### src/rtl/uart_rx_ext.sv
// Oversampling UART receiver with majority-vote bit decisions, optional parity,
// one or two stop bits, framing/parity error flags and break detection.
module uart_rx_ext #(
    parameter int unsigned OVERSAMPLING = 16,
    parameter int unsigned DATA_BITS    = 8,
    parameter int unsigned PARITY       = 0,
    parameter int unsigned STOP_BITS    = 1
) (
    input  logic                 clk,
    input  logic                 rst_n,
    input  logic                 en,
    input  logic                 in,
    output logic [DATA_BITS-1:0] out,
    output logic                 done,
    output logic                 busy,
    output logic                 err,
    output logic                 perr,
    output logic                 brk
);

    localparam int unsigned CNT_W = $clog2(OVERSAMPLING);

    localparam logic [CNT_W-1:0] MID_LO  = CNT_W'(OVERSAMPLING / 2 - 1);
    localparam logic [CNT_W-1:0] MID     = CNT_W'(OVERSAMPLING / 2);
    localparam logic [CNT_W-1:0] MID_HI  = CNT_W'(OVERSAMPLING / 2 + 1);
    localparam logic [CNT_W-1:0] CNT_MAX = CNT_W'(OVERSAMPLING - 1);

    localparam logic [3:0] LAST_DATA = 4'(DATA_BITS - 1);
    localparam logic [3:0] LAST_STOP = 4'(STOP_BITS - 1);
    localparam logic       HAS_PAR   = (PARITY != 0);
    localparam logic       ODD_PAR   = (PARITY == 1);

    typedef enum logic [2:0] {
        StIdle,
        StStart,
        StData,
        StParity,
        StStop,
        StWaitIdle
    } state_e;

    state_e               r_state;
    state_e               w_state_d;
    logic                 r_sync1;
    logic                 r_sync2;
    logic [CNT_W-1:0]     r_cnt;
    logic [CNT_W-1:0]     w_cnt_d;
    logic [3:0]           r_bit_idx;
    logic [3:0]           w_bit_idx_d;
    logic [1:0]           r_votes;
    logic [1:0]           w_votes_d;
    logic [DATA_BITS-1:0] r_shift;
    logic [DATA_BITS-1:0] w_shift_d;
    logic                 r_par_acc;
    logic                 w_par_acc_d;
    logic                 r_zero;
    logic                 w_zero_d;
    logic                 r_ferr;
    logic                 w_ferr_d;
    logic [DATA_BITS-1:0] r_out;
    logic [DATA_BITS-1:0] w_out_d;
    logic                 r_done;
    logic                 w_done_d;
    logic                 r_err;
    logic                 w_err_d;
    logic                 r_perr;
    logic                 w_perr_d;
    logic                 r_brk;
    logic                 w_brk_d;

    logic w_in_s;
    logic w_vote;
    logic w_at_hi;
    logic w_at_wrap;
    logic w_ferr_now;
    logic w_zero_now;

    assign w_in_s     = r_sync2;
    assign w_vote     = (r_votes[0] & r_votes[1]) | (r_votes[0] & w_in_s) |
                        (r_votes[1] & w_in_s);
    assign w_at_hi    = (r_cnt == MID_HI);
    assign w_at_wrap  = (r_cnt == CNT_MAX);
    // Stop-bit flags including the vote being decided this cycle.
    assign w_ferr_now = r_ferr | ~w_vote;
    assign w_zero_now = r_zero & ~w_vote;

    always_comb begin
        w_state_d   = r_state;
        w_cnt_d     = r_cnt + CNT_W'(1);
        w_bit_idx_d = r_bit_idx;
        w_votes_d   = r_votes;
        w_shift_d   = r_shift;
        w_par_acc_d = r_par_acc;
        w_zero_d    = r_zero;
        w_ferr_d    = r_ferr;
        w_out_d     = r_out;
        w_done_d    = 1'b0;
        w_err_d     = 1'b0;
        w_perr_d    = 1'b0;
        w_brk_d     = 1'b0;

        if (r_cnt == MID_LO) w_votes_d[0] = w_in_s;
        if (r_cnt == MID)    w_votes_d[1] = w_in_s;

        if (!en) begin
            w_state_d = StIdle;
            w_cnt_d   = '0;
        end else begin
            unique case (r_state)
                StIdle: begin
                    w_cnt_d = '0;
                    if (!w_in_s) begin
                        w_state_d   = StStart;
                        w_bit_idx_d = '0;
                        w_par_acc_d = 1'b0;
                        w_zero_d    = 1'b1;
                        w_ferr_d    = 1'b0;
                    end
                end
                StStart: begin
                    if (w_at_hi && w_vote) begin
                        w_state_d = StIdle;
                        w_cnt_d   = '0;
                    end else if (w_at_wrap) begin
                        w_state_d = StData;
                    end
                end
                StData: begin
                    if (w_at_hi) begin
                        w_shift_d   = {w_vote, r_shift[DATA_BITS-1:1]};
                        w_par_acc_d = r_par_acc ^ w_vote;
                        w_zero_d    = r_zero & ~w_vote;
                    end
                    if (w_at_wrap) begin
                        if (r_bit_idx == LAST_DATA) begin
                            w_bit_idx_d = '0;
                            w_state_d   = HAS_PAR ? StParity : StStop;
                        end else begin
                            w_bit_idx_d = r_bit_idx + 4'd1;
                        end
                    end
                end
                StParity: begin
                    if (w_at_hi) begin
                        w_par_acc_d = r_par_acc ^ w_vote;
                        w_zero_d    = r_zero & ~w_vote;
                    end
                    if (w_at_wrap) w_state_d = StStop;
                end
                StStop: begin
                    if (w_at_hi) begin
                        if (r_bit_idx == LAST_STOP) begin
                            // Finish mid-bit so the next start edge is not missed.
                            w_out_d   = r_shift;
                            w_done_d  = 1'b1;
                            w_err_d   = w_ferr_now;
                            w_perr_d  = HAS_PAR & (r_par_acc ^ ODD_PAR);
                            w_brk_d   = w_zero_now;
                            w_state_d = w_zero_now ? StWaitIdle : StIdle;
                            w_cnt_d   = '0;
                        end else begin
                            w_ferr_d = w_ferr_now;
                            w_zero_d = w_zero_now;
                        end
                    end else if (w_at_wrap) begin
                        w_bit_idx_d = r_bit_idx + 4'd1;
                    end
                end
                StWaitIdle: begin
                    if (!w_in_s) begin
                        w_cnt_d = '0;
                    end else if (w_at_wrap) begin
                        w_state_d = StIdle;
                        w_cnt_d   = '0;
                    end
                end
                default: begin
                    w_state_d = StIdle;
                    w_cnt_d   = '0;
                end
            endcase
        end
    end

    always_ff @(posedge clk or negedge rst_n) begin
        if (!rst_n) begin
            r_sync1   <= 1'b1;
            r_sync2   <= 1'b1;
            r_state   <= StIdle;
            r_cnt     <= '0;
            r_bit_idx <= '0;
            r_votes   <= '0;
            r_shift   <= '0;
            r_par_acc <= 1'b0;
            r_zero    <= 1'b0;
            r_ferr    <= 1'b0;
            r_out     <= '0;
            r_done    <= 1'b0;
            r_err     <= 1'b0;
            r_perr    <= 1'b0;
            r_brk     <= 1'b0;
        end else begin
            r_sync1   <= in;
            r_sync2   <= r_sync1;
            r_state   <= w_state_d;
            r_cnt     <= w_cnt_d;
            r_bit_idx <= w_bit_idx_d;
            r_votes   <= w_votes_d;
            r_shift   <= w_shift_d;
            r_par_acc <= w_par_acc_d;
            r_zero    <= w_zero_d;
            r_ferr    <= w_ferr_d;
            r_out     <= w_out_d;
            r_done    <= w_done_d;
            r_err     <= w_err_d;
            r_perr    <= w_perr_d;
            r_brk     <= w_brk_d;
        end
    end

    assign out  = r_out;
    assign done = r_done;
    assign busy = (r_state != StIdle);
    assign err  = r_err;
    assign perr = r_perr;
    assign brk  = r_brk;

endmodule

### config.mk
export PLATFORM = asap7
export DESIGN_NAME = uart_rx_ext
export DESIGN_NICKNAME = d
export VERILOG_FILES = /design/src/rtl/uart_rx_ext.sv
export SDC_FILE = /design/constraint.sdc
export NUM_CORES = 1
export LEC_CHECK = 0
export BUFFER_PORTS_ARGS = -buffer_cell BUFx2_ASAP7_75t_R
export CORE_MARGIN = 3
export CORE_UTILIZATION = 40
export CORNER = BC
export DETAILED_ROUTE_END_ITERATION = 10
export HOLD_SLACK_MARGIN = 15.0
export PLACE_DENSITY = 0.63
export SLEW_MARGIN = 40
export SYNTH_ARGS = -nofsm -noshare
export SYNTH_HDL_FRONTEND = slang
export SYNTH_SLANG_ARGS = --single-unit
### constraint.sdc
# times in ps, capacitances in fF
create_clock -name clk -period 590 [get_ports clk]
set_clock_uncertainty 15 [all_clocks]
set_input_delay 88.5 -clock clk [delete_from_list [all_inputs] [get_ports clk]]
set_output_delay 88.5 -clock clk [all_outputs]
set_load 3 [all_outputs]
==> qor.yml, run 1 <==
status:
  outcome: "finished, final reports clean"
detailed_routing:
  wl_microns: 487
  drc: 0
  wl_m4_microns: 42
  via_count: 1853
  top_layer: "M5"
  detail_route.wl_per_cell_microns: 1.57
  final_antenna_net_count: 0
  wl_m2_microns: 213
  wl_m3_microns: 223
  firstDrtPassIters: 2
  drt_iter0_markers: 34
  drt-vias-per-instance: 5.96
pwr:
  clock_power_share_pct: 33.3
  p_sw_uw: 60.1
  ir_drop_v: 0.00112
  pwr-share-comb_pct: 21.3
  power_leakage_uw: 0.0166
  internal_power_uw: 102
  seqPwrFrac_pct: 45.5
  netSwitchingFraction_pct: 37.0
  powerDensity_nw_per_um2: 4950
grt:
  grt_max_degree: 37
  grt_pass1_wl_microns: 798
  first_global_vias: 1577
  grt_usage_pct: 2.87
  gr-total-overflow: 0
floorplanning:
  die_h_microns: 14.5
  fp.coreArea_sq_um: 68.7
  dieWidth_microns: 14.5
  rows: 30
  design.portCount: 17
  initial_core_util_pct: 42.3
  dieArea_sq_um: 211
layout:
  register_area_sq_um: 13.6
  fin_util_pct: 47.7
  antenna_cells: 0
  syn_to_final_growth_pct: 12.9
  final_nets: 254
  multi_input_area_sq_um: 12.6
  final_cells: 311
  fill_cells: 360
  drive_gt1_share_pct: 25.5
clock_tree:
  clockRootBuffer: "BUFx2"
  cts.path.max_buffers: 2
  cts_buffers: 5
  clkSinkCount: 36
  path_clk_slew_ps: 26
  holdBufCountCts: 0
  h-tree-depth: 2
  post_cts_resized: 0
  cts_tree: "done"
  clk_latency_ps: 40
  postCtsSetupBuffers: 0
timing:
  final.setup.tns_ps: 0
  setup_viol: 0
  rsz0062_at_grt: "no"
  final_max_slew_viol_count: 0
  max_freq_mhz: 3480
  post-route-period-util_pct: 48.6
  tightest_slew_ps: 121
  period_minus_slack_ps: 287
  hold_viol: 0
  slew-limit-headroom_pct: 62.2
placement:
  dpl.hpwl_microns: 363
  io_buffer_count: 15
  dp_cells: 303
  routabilityCongestion: 0.510
setup_path:
  critPathKind: "register to output port"
  worstPathRequired_ps: 487
  path_max_fanout: 12
  arrival_ps: 184
  start_kind: "register"
  r2r_slack_ps: 321
  worstSetupEndpointType: "output port"
logic_synthesis:
  postSynth.asyncResetShare_pct: 100
  yosys.area.top_type: "DFFASRHQNx1"
  seq_area_frac_synth_pct: 47.0
  ys_ff_latch: 36
  synthCells: 205
  synthDistinctLibCells: 32
  ys_top_cells_by_area: "DFFASRHQNx1 47%, AOI21x1 6.0%, OA21x2 5.3%"
  yosysWarnings: 1
  ys.flop_type: "DFFASRHQNx1"
  syn_avg_cell_area_sq_um: 0.142
  synthesis.area_sq_um: 29.0
  yosysTopAreaCellShare_pct: 47.0
flow_run:
  maxCapViolCount: 0
min_path:
  hold_class: "register to register"
[cells by family (layout without fill, tap and decap cells)]
family | Yosys count | after routing | synth area share (%)
and+or+nand+nor | 70 | 70 | 23.3
AOI/OAI and AO/OA | 51 | 51 | 18.5
buffers and inverters | 43 | 54 | 9.34
DFF | 36 | 36 | 47.0
other | 2 | 37 | 0.301
xor gates and xnor gates | 2 | 2 | 1.10
adders and majority gates | 1 | 1 | 0.452
[worst max-delay path, stage by stage (launching register included)]
cell and delay [ps]:
DFFASRHQNx1 73, AND2x2 35, NAND2x1 12, BUFx2 22
[layout by cell type, fill, tap and decap left out]
| cell type | count |
|---|---|
| AO32x1 | 1 |
| NAND2x1 | 17 |
| INVx2 | 1 |
| OR4x1 | 6 |
| OR3x2 | 1 |
| OA211x2 | 3 |
| DFFASRHQNx1 | 36 |
| OR5x1 | 3 |
| AOI22x1 | 1 |
| AND5x1 | 2 |
| BUFx2 | 21 |
| AND2x2 | 15 |
| INVx4 | 1 |
| OR3x1 | 3 |
| XOR2x2 | 2 |
| BUFx8 | 1 |
| AOI21x1 | 15 |
| MAJx2 | 1 |
| TIELOx1 | 1 |
| OAI21x1 | 3 |
| AND2x4 | 1 |
| AND5x2 | 1 |
| AND4x1 | 6 |
| OA21x2 | 15 |
| AO21x1 | 13 |
| INVx1 | 30 |
| OR2x4 | 1 |
| NOR2x1 | 6 |
| TIEHIx1 | 36 |
| AND3x1 | 8 |
[layer usage]
layer | track usage, % | up-vias
M3 | 5.04 | 71
M6 | 0 | 0
M5 | 0.740 | 0
M1 | - | 734
M2 | 6.97 | 1032
M7 | 0 | -
M4 | 1.21 | 16
[cells in the mapped netlist (6+ instances only)]
cell / instances
AND4x1: 6
OR4x1: 6
OA21x2: 15
BUFx2: 6
AND3x1: 8
NAND2x1: 17
DFFASRHQNx1: 36
AO21x1: 13
INVx1: 30
NOR2x1: 6
AOI21x1: 15
AND2x2: 15
[metrics by stage]
stage	power (uW)	area, sq um	hold slack [ps]	worst slack [ps]
2_1_floorplan	107	30.6	15.8	380
3_5_place_dp	111	32.1	16.2	325
3_3_place_gp	110	32.1	16.1	331
4_1_cts	163	32.8	16.7	303
5_1_grt	169	32.8	18.2	296
6_report	162	32.8	16.5	303
[power by group through the flow]
stage | clock (uW) | sequential [uW] | combinational, uW
after floorplan | 0 | 70.2 | 37.0
after global placement | 0 | 75.8 | 34.6
after detailed placement | 0 | 75.8 | 34.7
after CTS | 54.9 | 73.7 | 34.7
after global routing | 57.8 | 74.3 | 36.6
final | 54.0 | 73.8 | 34.5
[layout make-up]
cell class / instances / share of cell area, %
flip-flops and latches: 36 / 41.7
inverters: 31 / 4.18
clock inverters: 1 / 0.267
repair buffers: 15 / 3.34
clock buffers: 7 / 1.87
well taps: 60 / 5.34
multi-input cells: 124 / 38.4
tie cells: 37 / 4.94
[sequential cells by signal, indices dropped and copies added, names as in the netlist]
register and flops:
out 8, r_shift 8, r_bit_idx 4, r_cnt 4
r_state 3, r_votes 2, brk 1, done 1
err 1, r_ferr 1, r_sync1 1, r_sync2 1
r_zero 1
[path summary, 6_finish.rpt]
kind | start | end | cells past startpoint
setup / recovery | r_state[0] | busy | 3
hold / removal | r_sync1 | r_sync2 | 1
setup reg to reg | r_state[2] | out[2] | 4
hold reg to reg | r_sync1 | r_sync2 | 1
max in group asynchronous | rst_n | r_sync2 | 1
min in group asynchronous | rst_n | brk | 1
No activity file was read; power rests on OpenSTA's default activity.
==> inputs of run 2 (changes only) <==
--- a/config.mk
+++ b/config.mk
@@ -11,7 +11,7 @@
 export CORNER = BC
 export DETAILED_ROUTE_END_ITERATION = 10
 export HOLD_SLACK_MARGIN = 15.0
-export PLACE_DENSITY = 0.63
+export PLACE_DENSITY = 0.65
 export SLEW_MARGIN = 40
 export SYNTH_ARGS = -nofsm -noshare
 export SYNTH_HDL_FRONTEND = slang
==> constraint.sdc (replaced) <==
# times in ps, capacitances in fF
create_clock -name clk -period 245 [get_ports clk]
set_clock_uncertainty 15 [all_clocks]
set_input_delay 36.75 -clock clk [delete_from_list [all_inputs] [get_ports clk]]
set_output_delay 36.75 -clock clk [all_outputs]
set_load 3 [all_outputs]
==> run 2 against run 1 <==
Wire length increased by 8.0%. Largest cell class unchanged. Utilization increased by 2.4 points. Largest power group unchanged. Global-route usage up 0.28 points. Critical endpoint is now r_state[2].
==> qor.yml, run 2 (synthesized netlist as in run 1, its figures left out) <==
timing:
  final.setup.tns_ps: 0  # unchanged
  rsz0062_at_grt: "no"
  max_freq_mhz: 4380
  hold_viol: 0  # unchanged
  slew-limit-headroom_pct: 73.6  # +11 points
  setup_viol: 0  # unchanged
  post-route-period-util_pct: 93.1
  final_max_slew_viol_count: 0  # unchanged
  tightest_slew_ps: 84.6  # -36.4 ps
  timing.hold.ws_ps: 16.4  # -0.0784 ps
  period_minus_slack_ps: 228
setup_path:
  worstSetupStartpoint: "r_cnt[0]"
  reg2reg_from: "r_cnt[0]"
  cp_common_cell: "OR4x1"
  path_max_fanout: 8  # -4
  worstSetupEndpointType: "register"
  r2r_slack_ps: 17  # -304 ps
  crit_slowest_cell: "DFFASRHQNx1"
  crit_path_end: "r_state[2]"
  start_kind: "register"
  worstPathRequired_ps: 258  # -229 ps
  reg2regPathDepth: 5  # +1
  critPathKind: "register to register"
  slowest_delay_ps: 63  # -10 ps
  cp_cell_sequence: "OR4x1 > OR4x1 > AO21x1 > OR5x1 > OAI21x1"
  r2r_end: "r_state[2]"
  arrival_ps: 241  # +57 ps
floorplanning:
  design.portCount: 17  # unchanged
  die_h_microns: 14.5  # unchanged
  fp.coreArea_sq_um: 68.7  # unchanged
  dieArea_sq_um: 211  # unchanged
  rows: 30  # unchanged
  initial_core_util_pct: 42.3  # unchanged
  dieWidth_microns: 14.5  # unchanged
grt:
  grt_pass1_wl_microns: 871  # +9.1%
  grt_max_degree: 28  # -24%
  gr-total-overflow: 0  # unchanged
  grt_usage_pct: 3.15  # +0.28 points
  first_global_vias: 1806  # +15%
clock_tree:
  path_clk_slew_ps: 26  # about the same
  h-tree-depth: 2  # unchanged
  cts_buffers: 5  # unchanged
  cts_tree: "done"
  clk_latency_ps: 39  # about the same
  clockRootBuffer: "BUFx2"
  cts.path.max_buffers: 2  # unchanged
  clkSinkCount: 36  # unchanged
  postCtsSetupBuffers: 0  # unchanged
detailed_routing:
  drt-vias-per-instance: 5.85  # -1.9%
  via_count: 1935  # +4.4%
  drt_iter0_markers: 24  # -29%
  final_antenna_net_count: 0  # unchanged
  drc: 0  # unchanged
  wl_microns: 526  # +8.0%
  detail_route.wl_per_cell_microns: 1.59  # +1.5%
  firstDrtPassIters: 2  # unchanged
pwr:
  ir_drop_v: 0.00272  # +140%
  pwr-share-comb_pct: 24.2  # +2.9 points
  powerDensity_nw_per_um2: 11900  # +140%
  p_sw_uw: 151  # +150%
  netSwitchingFraction_pct: 36.8  # -0.26 points
  power_uw: 411  # +150%
  power_leakage_uw: 0.0183  # +10%
  seqPwrFrac_pct: 41.8  # -3.7 points
  internal_power_uw: 260  # +150%
  clock_power_share_pct: 34.0  # +0.7 points
layout:
  antenna_cells: 0  # unchanged
  final_nets: 274  # +7.9%
  layout_common_cells: "36 x DFFASRHQNx1, 36 x TIEHIx1, 31 x BUFx2"
  syn_to_final_growth_pct: 18.5
  drive_gt1_share_pct: 31.0  # +5.5 points
placement:
  dpl.hpwl_microns: 388  # +7.0%
  routabilityCongestion: 0.546  # +7.0%
  io_buffer_count: 15  # unchanged
status:
  outcome: "finished, final reports clean"
min_path:
  hold_class: "register to register"
flow_run:
  maxCapViolCount: 0  # unchanged
-- run 2: cell types whose count changed in the layout (fill, tap and decap cells not counted) --
cell    before  now
BUFx12       0    1
BUFx2       21   31
BUFx3        0    9
BUFx8        1    0
INVx3        0    1
-- run 2: timing repair --
item | CTS | global route
hold buffers | 11 | 0
endpoints found under the hold margin | 38 | 0
gates resized for setup | 0 | 0
-- run 2: power by group through the flow --
stage | combinational, uW | clock (uW) | sequential [uW]
3_3_place_gp | 95.3 | 0 | 176
2_1_floorplan | 89.1 | 0 | 169
4_1_cts | 100 | 143 | 171
5_1_grt | 106 | 149 | 173
3_5_place_dp | 95.7 | 0 | 176
6_report | 99.3 | 140 | 171
-- run 2: how the worst min path moves through the flow --
| stage | end | cells after the start | slack, ps | start |
|---|---|---|---|---|
| finish | r_sync2 | 1 | 16 | r_sync1 |
| global route | r_sync2 | 1 | 17 | r_sync1 |
| CTS | r_sync2 | 1 | 17 | r_sync1 |
| detailed placement | r_sync2 | 1 | 16 | r_sync1 |
| global placement | r_sync2 | 1 | 16 | r_sync1 |
| floorplan | r_sync1 | 0 | -4 | rst_n |
-- run 2: worst max-delay path: cells and delay by family, from the launching register on --
kind	cells	cell delay [ps]
AO/OA/AOI/OAI	2	29
AND/OR/NAND/NOR	3	107
flip-flops	1	63
-- run 2: through the flow --
step | cells | cell area (sq um) | utilization, % | setup WS, ps
global placement | 312 | 32.8 | 47.8 | 20.0
detailed placement | 312 | 32.8 | 47.8 | 21.1
floorplan | 240 | 30.6 | - | 35.2
global route | 331 | 34.4 | 50.1 | 7.61
CTS | 331 | 34.4 | 50.1 | 14.3
finish | 331 | 34.4 | 50.1 | 16.9
-- run 2: cell type report --
cell class,count,area [sq um]
well taps,60,1.75
fillers,391,34.3
multi-input cells,124,12.6
clock inverters,2,0.160
repair buffers,35,2.68
inverters,31,1.37
clock buffers,6,0.598
flip-flops and latches,36,13.6
tie cells,37,1.62
-- run 2: per-layer routing --
metal  GRT usage, %  wire (microns)  part of all wire, %  vias to the layer above
M6                0               0                    0                        0
M5            0.873              12                  2.3                        0
M7                0               0                    0                        -
M1                -               -                    -                      774
M4             1.10              33                  6.3                       13
M2             7.33             230                   44                     1076
M3             5.96             249                   47                       72
